`config.mk`:
```
export PLATFORM = ihp-sg13g2
export DESIGN_NAME = ucsbece154b_mem_arbiter
export DESIGN_NICKNAME = d
export VERILOG_FILES = /design/src/rtl/ucsbece154b_mem_arbiter_pkg.sv /design/src/rtl/ucsbece154b_mem_arbiter.sv
export SDC_FILE = /design/constraint.sdc
export NUM_CORES = 1
export LEC_CHECK = 0
export BUFFER_PORTS_ARGS = -buffer_cell sg13g2_buf_2
export CAP_MARGIN = 5
export CELL_PAD_IN_SITES_DETAIL_PLACEMENT = 1
export CELL_PAD_IN_SITES_GLOBAL_PLACEMENT = 1
export CORE_MARGIN = 24
export CORE_UTILIZATION = 36
export CTS_BUF_LIST = sg13g2_buf_8
export CTS_CLUSTER_SIZE = 8
export DETAILED_ROUTE_END_ITERATION = 10
export PLACE_DENSITY_LB_ADDON = 0.12
export SETUP_SLACK_MARGIN = 0.05
export SYNTH_ARGS = -nofsm -noshare
export SYNTH_HDL_FRONTEND = slang
export SYNTH_SLANG_ARGS = --single-unit
export TNS_END_PERCENT = 30
```
`constraint.sdc`:
```
create_clock -name clk -period 1.1 [get_ports clk]
set_clock_uncertainty 0.1 [all_clocks]
set_input_delay 0 -clock clk [delete_from_list [all_inputs] [get_ports clk]]
set_output_delay 0 -clock clk [all_outputs]
set_load 0.005 [all_outputs]
```
`src/rtl/ucsbece154b_mem_arbiter_pkg.sv`:
```
// Shared definitions for the IF/MEM unified-memory arbiter: FSM state encoding
// and the default fairness limit.
package ucsbece154b_mem_arbiter_pkg;

   typedef enum logic [1:0] {
      arb_idle  = 2'd0,
      arb_fetch = 2'd1,
      arb_data  = 2'd2
   } arb_state_e;

   localparam int unsigned FAIR_LIMIT_DEF = 4;

endpackage

```
`src/rtl/ucsbece154b_mem_arbiter.sv`:
```
// Arbitrates one single-ported unified memory between instruction fetch and
// load/store, one outstanding req/ack transaction at a time, with fetch starvation guard.
module ucsbece154b_mem_arbiter
   import ucsbece154b_mem_arbiter_pkg::*;
#(
   parameter int unsigned ADDR_W     = 32,
   parameter int unsigned DATA_W     = 32,
   parameter int unsigned FAIR_LIMIT = FAIR_LIMIT_DEF
) (
   input  logic              clk,
   input  logic              reset,
   input  logic              if_req_i,
   input  logic [ADDR_W-1:0] if_addr_i,
   input  logic              if_flush_i,
   output logic [DATA_W-1:0] if_rdata_o,
   output logic              if_valid_o,
   input  logic              dm_req_i,
   input  logic              dm_we_i,
   input  logic [ADDR_W-1:0] dm_addr_i,
   input  logic [DATA_W-1:0] dm_wdata_i,
   output logic [DATA_W-1:0] dm_rdata_o,
   output logic              dm_valid_o,
   output logic              mem_req_o,
   output logic              mem_we_o,
   output logic [ADDR_W-1:0] mem_addr_o,
   output logic [DATA_W-1:0] mem_wdata_o,
   input  logic              mem_ack_i,
   input  logic [DATA_W-1:0] mem_rdata_i,
   output logic              stall_fetch_o,
   output logic              stall_mem_o
);

   localparam int unsigned   CNT_W    = $clog2(FAIR_LIMIT + 1);
   localparam logic [CNT_W-1:0] FAIR_MAX = CNT_W'(FAIR_LIMIT);

   arb_state_e        state_q;
   logic              mem_req_q;
   logic              mem_we_q;
   logic [ADDR_W-1:0] mem_addr_q;
   logic [DATA_W-1:0] mem_wdata_q;
   logic [DATA_W-1:0] if_rdata_q;
   logic [DATA_W-1:0] dm_rdata_q;
   logic              if_valid_q;
   logic              dm_valid_q;
   logic              cancel_q;
   logic [CNT_W-1:0]  fair_cnt_q;

   // Arbitration FSM: grants, memory request sequencing, capture and valid pulses.
   always_ff @(posedge clk) begin
      if (reset) begin
         state_q     <= arb_idle;
         mem_req_q   <= 1'b0;
         mem_we_q    <= 1'b0;
         mem_addr_q  <= '0;
         mem_wdata_q <= '0;
         if_rdata_q  <= '0;
         dm_rdata_q  <= '0;
         if_valid_q  <= 1'b0;
         dm_valid_q  <= 1'b0;
         cancel_q    <= 1'b0;
         fair_cnt_q  <= '0;
      end else begin
         if_valid_q <= 1'b0;
         dm_valid_q <= 1'b0;
         case (state_q)
            arb_idle: begin
               if (!if_req_i) begin
                  fair_cnt_q <= '0;
               end
               // Data wins unless a waiting fetch has been passed over FAIR_LIMIT times.
               if (dm_req_i && ((fair_cnt_q < FAIR_MAX) || !if_req_i)) begin
                  state_q     <= arb_data;
                  mem_req_q   <= 1'b1;
                  mem_we_q    <= dm_we_i;
                  mem_addr_q  <= dm_addr_i;
                  mem_wdata_q <= dm_wdata_i;
                  if (if_req_i && (fair_cnt_q != FAIR_MAX)) begin
                     fair_cnt_q <= fair_cnt_q + CNT_W'(1);
                  end
               end else if (if_req_i && !if_flush_i) begin
                  state_q    <= arb_fetch;
                  mem_req_q  <= 1'b1;
                  mem_we_q   <= 1'b0;
                  mem_addr_q <= if_addr_i;
                  fair_cnt_q <= '0;
               end
            end
            arb_fetch: begin
               if (mem_ack_i) begin
                  state_q   <= arb_idle;
                  mem_req_q <= 1'b0;
                  mem_we_q  <= 1'b0;
                  cancel_q  <= 1'b0;
                  // A redirect seen at any point of this fetch makes its data stale.
                  if (!(cancel_q || if_flush_i)) begin
                     if_rdata_q <= mem_rdata_i;
                     if_valid_q <= 1'b1;
                  end
               end else if (if_flush_i) begin
                  cancel_q <= 1'b1;
               end
            end
            arb_data: begin
               if (mem_ack_i) begin
                  state_q    <= arb_idle;
                  mem_req_q  <= 1'b0;
                  mem_we_q   <= 1'b0;
                  dm_valid_q <= 1'b1;
                  if (!mem_we_q) begin
                     dm_rdata_q <= mem_rdata_i;
                  end
               end
            end
            default: begin
               state_q   <= arb_idle;
               mem_req_q <= 1'b0;
               mem_we_q  <= 1'b0;
               cancel_q  <= 1'b0;
            end
         endcase
      end
   end

   assign mem_req_o   = mem_req_q;
   assign mem_we_o    = mem_we_q;
   assign mem_addr_o  = mem_addr_q;
   assign mem_wdata_o = mem_wdata_q;
   assign if_rdata_o  = if_rdata_q;
   assign dm_rdata_o  = dm_rdata_q;
   assign if_valid_o  = if_valid_q;
   assign dm_valid_o  = dm_valid_q;

   // Stalls release in the valid cycle so the pipeline advances exactly once.
   assign stall_fetch_o = if_req_i & ~if_valid_q & ~if_flush_i;
   assign stall_mem_o   = dm_req_i & ~dm_valid_q;

endmodule

```
Yosys cells after proc, flatten, opt, wreduce, memory -nomap -nowiden
Cells that the tools add are included.
- bits in registers: 138
- input bits: 135
- output and inout port bits: 134
- logic and storage cells: 72
- add/sub/neg operators: 1
- order comparisons: 1
- equal/unequal tests: 6
- multiplexer cells: 22
- bitwise logic cells: 12
- reduce and logical (&&, ||, !) cells: 19
- operators by type and width (kind ; count):
    32-bit 2-to-1 mux ; 2
    3-bit 2-to-1 mux ; 4
    1-bit 2-to-1 mux ; 9
    3-bit != test (second input constant) ; 3
    1-bit NOT ; 9
    2-bit AND reduction ; 4
    2-bit 2-to-1 mux ; 3
    1-bit one-hot mux with 2 select lines ; 3
    3-bit AND reduction ; 2
    2-bit OR reduction ; 3
    2-bit one-hot mux with 2 select lines ; 1
    3-bit by 1-bit adder with 3-bit output (second input constant) ; 1
    1-bit bitwise AND ; 3
    1-bit logical AND ; 3
    3-bit < comparator (second input constant) ; 1
    3-bit OR reduction ; 1
    2-bit by 1-bit equality test with 1-bit output (second input constant) ; 1
    2-bit equality test (second input constant) ; 1
    1-bit logical NOT ; 2
    2-bit logical NOT ; 1
    1-bit logical OR ; 2
    2-bit by 1-bit != test with 1-bit output (second input constant) ; 1
    2-bit nonzero test ; 1

Longest topological paths before layout
Gate-level depths: netlist of the first run.
- word-level depth: 5
- gate-level depth with buffers: 8
- mapped depth without buffers: 4

Worst setup path after synthesis of the first run
OpenSTA, ideal clock, no wires.
- path kind: reg2reg
- from: register state_q[1]
- to: register mem_we_q, in the netlist mem_we_o
- library setup time: 127 ps
- arrival time: 859 ps
- path slack: 14 ps
- stages on the path, launching flop included: 9
- path buffers: 4
- path through: dfrbpq_1 > buf_8 > nor2_2 > and3_1 > buf_8 > buf_16 > buf_16 > nand3_1 > o21ai_1
- longest elaborated chain between the ends: 4
- ends and longest elaborated chain (element ; RTL line ; RTL):
    start, declared ; ucsbece154b_mem_arbiter.sv:36 ; arb_state_e state_q;
    start signal, assigned ; ucsbece154b_mem_arbiter.sv:51 ; state_q <= arb_idle;
    start signal, assigned ; ucsbece154b_mem_arbiter.sv:72 ; state_q <= arb_data;
    start signal, assigned ; ucsbece154b_mem_arbiter.sv:81 ; state_q <= arb_fetch;
    2-bit equality test / 2-bit by 1-bit equality test with 1-bit output (equally long branches) ; ucsbece154b_mem_arbiter.sv:65 ; case (state_q)
    2-bit OR reduction (no line) ; - ;
    2-bit by 1-bit != test with 1-bit output (no line) ; - ;
    2-bit AND reduction (no line) ; - ;
    end signal, assigned ; ucsbece154b_mem_arbiter.sv:74 ; mem_we_q <= dm_we_i;
    end, declared ; ucsbece154b_mem_arbiter.sv:38 ; logic mem_we_q;
Parallel ways exist; a longest one is shown, timed or not.
A chain may end at the register's enable or synchronous reset.

Final worst setup path of the first run
- from: register state_q[0]
- to: register mem_addr_q[19], in the netlist mem_addr_o[19]
- longest elaborated chain between the ends: 2
- ends and longest elaborated chain (element ; RTL line ; RTL):
    2-bit logical NOT ; ucsbece154b_mem_arbiter.sv:65 ;
    2-bit AND reduction (no line) ; - ;
    end signal, assigned ; ucsbece154b_mem_arbiter.sv:75 ; mem_addr_q <= dm_addr_i;
    end signal, assigned ; ucsbece154b_mem_arbiter.sv:84 ; mem_addr_q <= if_addr_i;
    end, declared ; ucsbece154b_mem_arbiter.sv:39 ; logic [ADDR_W-1:0] mem_addr_q;
No other way between the ends.

==> impl_results.md, run 1 <==
* RD Place Congestion at 0.5904
* GRT Total Usage at 9.948%
* Pleak at 729.3 nW
* Iteration-0 DRC Markers at 308
* Wire length on Metal4 at 574 um
* # Taps at 0
* Final Hold Viols at 0
* WL Metal3 at 16640 um
* R2r setup slk at -0.06 ns
* Most frequent cells in the layout: buf_2, tiehi, dfrbpq_1
* CP Data Required Time at 1.16 ns
* Clock Path Buffers at 3
* Pre-CTS setup slack at -0.08428 ns
* CTS Sinks at 138
* Starting Density at 37.13%
* Max-slew violations at 0
* Row cnt at 46
* FF-to-FF End: mem_addr_o[19]$_SDFFE_PP0P_
* Post-DRT Antenna Nets at 0
* HP Start: if_flush_i
* Launch instance of the worst register-to-register path: state_q[0]$_SDFFE_PP0P_
* Commonest non-fill, non-tap cell in the layout: buf_2
* Total Routed Length at 40700 um
* Register area share after synthesis at 58.48%
* Share of layout cells above drive strength 1 at 40.68%
* CTS tree: done
* Worst Hold Class: in2reg
* Total Nets Final at 1452
* DR vias at 6843
* Largest net degree at the start of global routing at 17
* RSZ-0062 raised after global routing: yes
* Final Cycle Share at 105.6%
* Global route overflow at 0
* PortBufs at 268
* Worst Reg-to-Reg Cells at 6
* VDD IR max at 11.92 mV
* Number of library cell types mapped by synthesis at 29
* Syn avg cell area at 17.41 um^2
* Relative slew slack at 89.58%
* Area delta synth->final at 76.11%
* CTS clk-pin slew, worst paths at 0.02 ns
* Hold slack final at 0.03086 ns
* Hold path endpoint: mem_we_o$_SDFFE_PP0P_
* Drt drc at 0
* H-Tree Depth at 5
* Crit Path Class: reg2reg
* Drt pass-1 iters at 4
* Initial antenna violation count at 0
* Wl on Metal2 at 23410 um
* Worst slew pin tran at 0.2612 ns
* Core ar. at 31130 um^2
* Fmax achieved at 861.0 MHz
* Failing checks: fanout limit, setup timing
* Crit path from: state_q[0]$_SDFFE_PP0P_
* Pins over their fanout limit at 1
* Critical path arrival at 1.22 ns
* Yosys warns at 1
* Per-cell routed wire length at 30.72 um
* WHS Path Cells at 5
* Startpoint types: register
* Ports at 269
* Max_cap viols at 0
* Final WS setup at -0.06147 ns
* Global-route wire length before repair at 57280 um
* CTS root buf: buf_8
* Yosys reg bits at 138
* Hpwl dp at 26350 um
* DIE AREA at 51620 um^2
* Inserted Diodes at 0
* Pwr Density at 678.3 nW/um^2
* Clock Latency Late Sink at 0.30 ns
* Final setup violation count at 17
* Number of buffers created by CTS at 49
* Die width at 227.2 um
* Post-Syn Area at 11560 um^2
* Syn Inst Count at 664
* CP endpoint kind: register
* Die H at 227.2 um
* CP Max Fanout at 6
* Min cycle time layout at 1.161 ns
* Vias per cell at 5.165
* Status: finished with violations
* Vias in the first global route at 7398
## per-layer routing
metal / global-route usage [%] / vias up / part of all wire [%]
Metal1: - / 3478 / -
Metal2: 25.79 / 3244 / 58
Metal3: 14.98 / 109 / 41
Metal4: 0.2039 / 12 / 1.4
Metal5: 0 / - / 0.16
## final cells by class
type / count / area, um^2
Clock inverter: 10 / 54.43
Inverter: 68 / 375.6
Tie cell: 138 / 1002
Multi-Input combinational cell: 405 / 4251
Timing Repair Buffer: 517 / 6755
Fill cell: 1958 / 10770
Clock buffer: 49 / 1156
Sequential cell: 138 / 6764
## worst max path at each step
stage                                    to  slack, ns  cells past startpoint
3_5_place_dp    if_rdata_o[27]$_SDFFE_PP0P_      -0.08                      6
5_1_grt         mem_addr_o[19]$_SDFFE_PP0P_      -0.11                      6
2_1_floorplan  mem_wdata_o[26]$_SDFFE_PP0P_       0.03                      8
3_3_place_gp    mem_addr_o[27]$_SDFFE_PP0P_      -0.03                      5
4_1_cts         if_rdata_o[10]$_SDFFE_PP0P_      -0.01                      7
6_report        mem_addr_o[19]$_SDFFE_PP0P_      -0.06                      6
## critical path: stages (launching register included)
cell      delay [ns]
dfrbpq_2        0.19
nor2_2          0.12
nand3_1         0.15
buf_8           0.14
buf_8           0.09
o21ai_1         0.14
a221oi_1        0.08
## synth_stat cells, drive strengths merged
cell,instances,share of area [%]
or3,1,0.11
tiehi,1,0.063
dfrbpq,138,58
nor4,1,0.19
nor2b,4,0.31
nand4,1,0.094
a21oi,103,8.1
buf,52,7.0
and3,1,0.11
nand2b,37,2.9
nand3,4,0.31
and2,4,0.31
nor3,5,0.46
mux2,2,0.31
inv,68,3.2
nor2,2,0.16
nand2,165,10
a221oi,33,4.1
o21ai,39,3.1
or2,2,0.16
a22oi,1,0.094
## sequential cells by signal, summed over array words and instances (netlist names)
signal       flops
mem_addr_o      32
dm_rdata_o      32
mem_we_o         1
state_q          2
cancel_q         1
mem_req_o        1
fair_cnt_q       3
if_rdata_o      32
dm_valid_o       1
if_valid_o       1
mem_wdata_o     32
## timing repair
action | 4_1_cts | 5_1_grt
endpoints found under the setup margin | 124 | 133
gates cloned | 0 | 0
gates resized for setup | 107 | 116
hold buffers | 135 | 0
setup buffers | 17 | 6
pin swaps | 85 | 51
endpoints found under the hold margin | 136 | 0
## through the flow
stage          cells  util [%]  instance area (um^2)  setup TNS, ns  power [mW]
2_1_floorplan    801         -                 12550              0       7.698
3_3_place_gp    1111     49.17                 15310        -0.2662       8.243
3_5_place_dp    1111     49.17                 15310         -2.023       8.259
4_1_cts         1322     62.71                 19520       -0.06095       13.67
5_1_grt         1325     65.39                 20360         -5.627       14.25
6_report        1325     65.39                 20360        -0.2714       13.81
## kinds of logic (layout without fill, tap and decap cells)
kind of cell           Yosys count  in the layout  synth area share [%]
other                            1            138               0.06278
and+or+nand+nor                227            227                 15.48
muxes                            2              2                0.3139
buffers and inverters          120            644                 10.23
AOI/OAI and AO/OA              176            176                 15.43
DFF                            138            138                 58.48
## power breakdown
part	total, mW	switching (mW)	internal, mW
Combinational	1.62	0.728	0.895
Clock	4.99	1.71	3.28
Sequential	7.20	0.0938	7.10
Note: power is estimated with default switching activity, not from simulation.
==> run 2, diff against run 1 <==
Settings changed: MAX_ROUTING_LAYER from default to Metal4.
==> run 2 against run 1 <==
The flow still finishes with violations (fanout limit, setup timing). Clock power about the same. Global-route usage up 3.8 points. Fmax up 1.1%. Critical path type is now in2reg. Highest routed layer is now Metal4.
==> impl_results.md, run 2 (synthesized netlist as in run 1, its figures left out) <==
* Status: finished with violations
* Failing checks: fanout limit, setup timing
* Commonest non-fill, non-tap cell in the layout: buf_2
* Startpoint types: primary input
* Starting Density at 37.13% (unchanged)
* Layout fillers at 1958 (unchanged)
* Global-route wire length before repair at 57580 um (+0.51%)
* Clock Latency Late Sink at 0.30 ns (about the same)
* Worst Hold Class: in2reg
* Post-Layout Inst Area at 20380 um^2 (about the same)
* Cell Int Power at 11.28 mW (about the same)
* CTS root buf: buf_8
* RSZ-0062 raised after global routing: yes
* Worst path cell trace: buf_2, dlygate4sd3_1, nand2_2, a21oi_1, nand2b_1, buf_8, buf_8, a221oi_1
* Max-slew violations at 0 (unchanged)
* Global route overflow at 0 (unchanged)
* Final Cycle Share at 104.4% (-1.2 points)
* Comb pwr share at 11.8% (about the same)
* DIE AREA at 51620 um^2 (unchanged)
* Fmax achieved at 870.8 MHz (+1.1%)
* Final Hold Viols at 0 (unchanged)
* Per-cell routed wire length at 30.78 um (+0.21%)
* Iteration-0 DRC Markers at 336 (+9.1%)
* Final setup violation count at 20 (+3)
* Area delta synth->final at 76.28% (about the same)
* DR vias at 6851 (+0.12%)
* Hpwl dp at 26350 um (unchanged)
* CP max stage delay at 0.44 ns (+0.25 ns)
* Wl on Metal2 at 23310 um (-0.45%)
* Area after DPL at 15310 um^2 (unchanged)
* Relative slew slack at 89.34% (-0.24 points)
* CP Data Required Time at 1.14 ns (-0.02 ns)
* Max_cap viols at 0 (unchanged)
* WL Metal3 at 16840 um (+1.2%)
* Die H at 227.2 um (unchanged)
* CTS Sinks at 138 (unchanged)
* PortBufs at 268 (unchanged)
* Crit Path Class: in2reg
* Core Util, Final at 65.46% (about the same)
* Vias per cell at 5.167 (about the same)
* # Taps at 0 (unchanged)
* Switching share of total power at 18.39% (+0.067 points)
* Core ar. at 31130 um^2 (unchanged)
* Vias in the first global route at 7434 (+0.49%)
* H-Tree Depth at 5 (unchanged)
* CP endpoint kind: register
* RD Place Congestion at 0.7404 (+25%)
* CTS tree: done
* Final WS setup at -0.04836 ns (+0.01311 ns)
* Largest net degree at the start of global routing at 17 (unchanged)
* Drt drc at 0 (unchanged)
* Pins over their fanout limit at 1 (unchanged)
* Slowest cell on the critical path: dlygate4sd3_1
* Most used cell, CP: buf_8
* CTS clk-pin slew, worst paths at 0.02 ns (about the same)
* Power Total at 13.82 mW (+0.11%)
* Min cycle time layout at 1.148 ns (-0.01311 ns)
* Clk network pwr share at 36.1% (about the same)
* Pre-CTS setup slack at -0.08428 ns (unchanged)
* Initial antenna violation count at 0 (unchanged)
* Total Routed Length at 40810 um (+0.29%)
* GRT Total Usage at 13.78% (+3.8 points)
* Inserted Diodes at 0 (unchanged)
* Worst slew pin tran at 0.2673 ns (+0.006058 ns)
* Share of layout cells above drive strength 1 at 40.72% (+0.045 points)
* VDD IR max at 11.85 mV (-0.59%)
* Pwr Density at 678.4 nW/um^2 (about the same)
* Number of buffers created by CTS at 49 (unchanged)
* Post-DRT Antenna Nets at 0 (unchanged)
* Clock Path Buffers at 3 (unchanged)
* Seq pwr share at 52.1% (about the same)
* Sw Pwr at 2.542 mW (+0.48%)
* CP Max Fanout at 8 (+2)
* Pleak at 728.3 nW (-0.14%)
* Row cnt at 46 (unchanged)
* Die width at 227.2 um (unchanged)
* Most frequent cells in the layout: buf_2, tiehi, dfrbpq_1
* Critical path arrival at 1.19 ns (-0.03 ns)
* Ports at 269 (unchanged)
* Wire length on Metal4 at 660 um (+15%)
* Drt pass-1 iters at 4 (unchanged)
* Total Nets Final at 1453 (+0.069%)
-- run 2: cell types whose count changed in the layout (fill, tap and decap cells not counted), sizes merged --
cell / before / now
buf: 431 / 432
-- run 2: final timing paths --
check / startpoint / to / slack, ns / cells past startpoint
worst max-delay path: if_req_i / mem_addr_o[30]$_SDFFE_PP0P_ / -0.05 / 8
worst max register to register: state_q[0]$_SDFFE_PP0P_ / mem_addr_o[30]$_SDFFE_PP0P_ / -0.04 / 6
worst min register to register: dm_rdata_o[31]$_SDFFE_PP0P_ / dm_rdata_o[31]$_SDFFE_PP0P_ / 0.19 / 2
worst min-delay path: if_flush_i / mem_we_o$_SDFFE_PP0P_ / 0.03 / 5
-- run 2: timing repair --
action / 4_1_cts / 5_1_grt
cloned: 0 / 0
setup buffers: 17 / 7
endpoints found under the hold margin: 136 / 0
setup endpoints to repair: 124 / 133
hold buffers: 135 / 0
resized for setup: 107 / 118
pin swaps: 85 / 51
-- run 2: layout make-up --
cell class / instances / area (um^2) / area share [%]
timing repair buffer: 518 / 6771 / 33.23
sequential: 138 / 6764 / 33.19
multi-input combinational: 405 / 4255 / 20.88
clock buffer: 49 / 1156 / 5.672
tie: 138 / 1002 / 4.915
inverter: 68 / 375.6 / 1.843
clock inverter: 10 / 54.43 / 0.2671
-- run 2: metrics by stage --
stage | instances | TNS (ns) | hold slack (ns)
global placement | 1111 | -0.2662 | 0.07034
finish | 1326 | -0.2910 | 0.03385
CTS | 1322 | -0.06095 | 0.001090
floorplan | 801 | 0 | 0.004913
detailed placement | 1111 | -2.023 | 0.07229
global route | 1326 | -5.508 | 0.04226
-- run 2: metal layers --
| layer | share of wire [%] | vias to the layer above | track usage [%] |
|---|---|---|---|
| Metal5 | 0 | - | - |
| Metal2 | 57 | 3260 | 25.85 |
| Metal4 | 1.6 | 0 | 0.2039 |
| Metal1 | - | 3477 | - |
| Metal3 | 41 | 114 | 14.96 |
-- run 2: power groups by stage --
stage | logic [mW] | clock network (mW) | registers, mW
floorplan | 0.475 | 0 | 7.22
global placement | 1.01 | 0 | 7.23
detailed placement | 1.02 | 0 | 7.24
CTS | 1.44 | 5.04 | 7.18
global route | 1.75 | 5.30 | 7.21
finish | 1.63 | 5.00 | 7.20
-- run 2: worst max-delay path: cells and delay by family --
| family | cells | cell delay (ns) |
|---|---|---|
| buf+inv | 4 | 0.70 |
| simple gates | 2 | 0.21 |
| compound gates | 2 | 0.27 |
==> run 3, diff against run 2 <==
Settings changed: GPL_TIMING_DRIVEN from default to 0.
==> run 3 against run 2 <==
The flow finishes with violations (hold timing, fanout limit, setup timing). Non-clock buffer count up 8. Sequential power is essentially flat. Final cell count grew 0.60%. Flip-flop and latch count did not move. Critical endpoint is now mem_addr_o[15]$_SDFFE_PP0P_. Power is 0.34% higher. Worst hold slack got worse by 0.059 ns. Combinational power rose by 4%. Clock power about the same. Core utilization is 0.087 points higher. Highest routed layer unchanged.
==> impl_results.md, run 3 (synthesized netlist as in run 1, its figures left out) <==
* Clock Path Buffers at 3 (unchanged)
* Area delta synth->final at 76.52%
* Drt drc at 0 (unchanged)
* Most used cell, CP: buf_4
* CP endpoint kind: register
* Crit Path Class: in2reg
* Largest net degree at the start of global routing at 17 (unchanged)
* Fmax achieved at 792.2 MHz (-9.0%)
* Crit path to: mem_addr_o[15]$_SDFFE_PP0P_
* CP max stage delay at 0.43 ns (about the same)
* Post-CTS Hold Fix Bufs at 138 (+2.2%)
* PortBufs at 266 (-0.75%)
* Total Routed Length at 41870 um (+2.6%)
* Final Hold Viols at 1 (+1)
* Global route overflow at 0 (unchanged)
* # Taps at 0 (unchanged)
* GRT Total Usage at 14.65% (+0.87 points)
* Final Cycle Share at 114.8% (+10 points)
* Starting Density at 37.13% (unchanged)
* Min cycle time layout at 1.262 ns (+0.1139 ns)
* Layout fillers at 1962 (+0.20%)
* Vias in the first global route at 7583 (+2.0%)
* Post-DRT Antenna Nets at 0 (unchanged)
* Post-Layout Inst Area at 20400 um^2 (+0.13%)
* Clock Latency Late Sink at 0.30 ns (about the same)
* R2r setup slk at -0.16 ns (-0.12 ns)
* DIE AREA at 51620 um^2 (unchanged)
* Iteration-0 DRC Markers at 303 (-9.8%)
* H-Tree Depth at 5 (unchanged)
* CP Data Required Time at 1.13 ns (about the same)
* Total Nets Final at 1461 (+0.55%)
* CP Max Fanout at 8 (unchanged)
* Worst Hold Class: in2reg
* Per-cell routed wire length at 31.39 um (+2.0%)
* Crit path from: if_req_i
* Relative slew slack at 88.81% (-0.53 points)
* Global-route wire length before repair at 60770 um (+5.5%)
* Die width at 227.2 um (unchanged)
* Hpwl dp at 27810 um (+5.5%)
* Ports at 269 (unchanged)
* Hold slack final at -0.02473 ns (-0.05859 ns)
* Pwr Density at 679.8 nW/um^2 (+0.21%)
* Pleak at 728.0 nW (about the same)
* Core ar. at 31130 um^2 (unchanged)
* Launch instance of the worst register-to-register path: state_q[1]$_SDFFE_PP0P_
* Max-slew violations at 0 (unchanged)
* VDD IR max at 12.43 mV (+4.9%)
* Die H at 227.2 um (unchanged)
* Pins over their fanout limit at 1 (unchanged)
* Most frequent cells in the layout: buf_2, tiehi, dlygate4sd3_1
* Worst Reg-to-Reg Cells at 9 (+3)
* Status: finished with violations
* Drt pass-1 iters at 4 (unchanged)
* Max_cap viols at 0 (unchanged)
* Startpoint types: primary input
* Number of buffers created by CTS at 49 (unchanged)
* Critical path arrival at 1.30 ns (+0.11 ns)
* CTS tree: done
* Commonest non-fill, non-tap cell in the layout: buf_2
* CTS root buf: buf_8
* DR vias at 6900 (+0.72%)
* Share of layout cells above drive strength 1 at 35.98% (-4.7 points)
* RSZ-0062 raised after global routing: yes
* Failing checks: hold timing, fanout limit, setup timing
* CTS Sinks at 138 (unchanged)
* Final setup violation count at 113 (+470%)
* Initial antenna violation count at 0 (unchanged)
* CTS clk-pin slew, worst paths at 0.03 ns (about the same)
* Vias per cell at 5.172 (+0.11%)
* FF-to-FF End: if_rdata_o[7]$_SDFFE_PP0P_
* Worst slew pin tran at 0.2805 ns (+0.01326 ns)
* Slowest cell on the critical path: dlygate4sd3_1
* Final WS setup at -0.1623 ns (-0.1139 ns)
* Inserted Diodes at 0 (unchanged)
* Area after DPL at 15290 um^2 (about the same)
* RD Place Congestion at 0.7309 (-1.3%)
* Setup TNS at -8.803 ns (-8.512 ns)
* Row cnt at 46 (unchanged)
* Worst path cell trace: buf_2, dlygate4sd3_1, nand2_2, buf_1, a21oi_1, nand2b_1, buf_4, buf_4, buf_8, a221oi_1
## run 3: worst min path at each step
stage	to	depth (start not counted)	slack (ns)	start
floorplan	mem_we_o$_SDFFE_PP0P_	2	0.005	dm_we_i
global placement	mem_wdata_o[18]$_SDFFE_PP0P_	3	0.07	dm_wdata_i[18]
detailed placement	mem_wdata_o[17]$_SDFFE_PP0P_	3	0.07	dm_wdata_i[17]
CTS	state_q[0]$_SDFFE_PP0P_	5	-0.03	if_req_i
global route	state_q[0]$_SDFFE_PP0P_	5	-0.04	if_req_i
finish	state_q[0]$_SDFFE_PP0P_	5	-0.02	if_req_i
## run 3: where the power goes
group	switching (mW)	internal, mW
clock network	1.70	3.28
logic	0.731	0.961
registers	0.0907	7.10
## run 3: stage by stage
stage	utilization (%)	worst slack, ns	power [mW]	instances
2_1_floorplan	-	0.03307	7.698	801
3_3_place_gp	48.08	-0.1219	8.211	1067
3_5_place_dp	49.13	-0.7222	8.276	1112
4_1_cts	63.96	-0.1780	13.79	1326
5_1_grt	65.54	-0.2380	14.31	1334
6_report	65.54	-0.1623	13.87	1334
## run 3: worst max-delay path: cells and delay by family
kind / cells / cell delay [ns]
buf+inv: 6 / 0.85
simple gates: 2 / 0.17
compound gates: 2 / 0.28
## run 3: routing by layer
metal | routed length [um] | track usage [%]
Metal3 | 17730 | 16.33
Metal5 | 0 | -
Metal2 | 23290 | 27.01
Metal4 | 852 | 0.1444
## run 3: cell type report
type	count	area [um^2]	area share, %
clock inverters	10	54.43	0.2668
inverters	68	375.6	1.841
flip-flops and latches	138	6766	33.16
repair buffers	475	6037	29.58
clock buffers	49	1156	5.664
multi-input cells	405	3983	19.52
plain buffers	51	1032	5.060
tie cells	138	1002	4.908
## run 3: repair_timing
action	CTS	global route
setup buffers	18	8
gates resized for setup	137	77
setup endpoints to repair	132	135
hold endpoints to repair	137	1
pin swaps	64	24
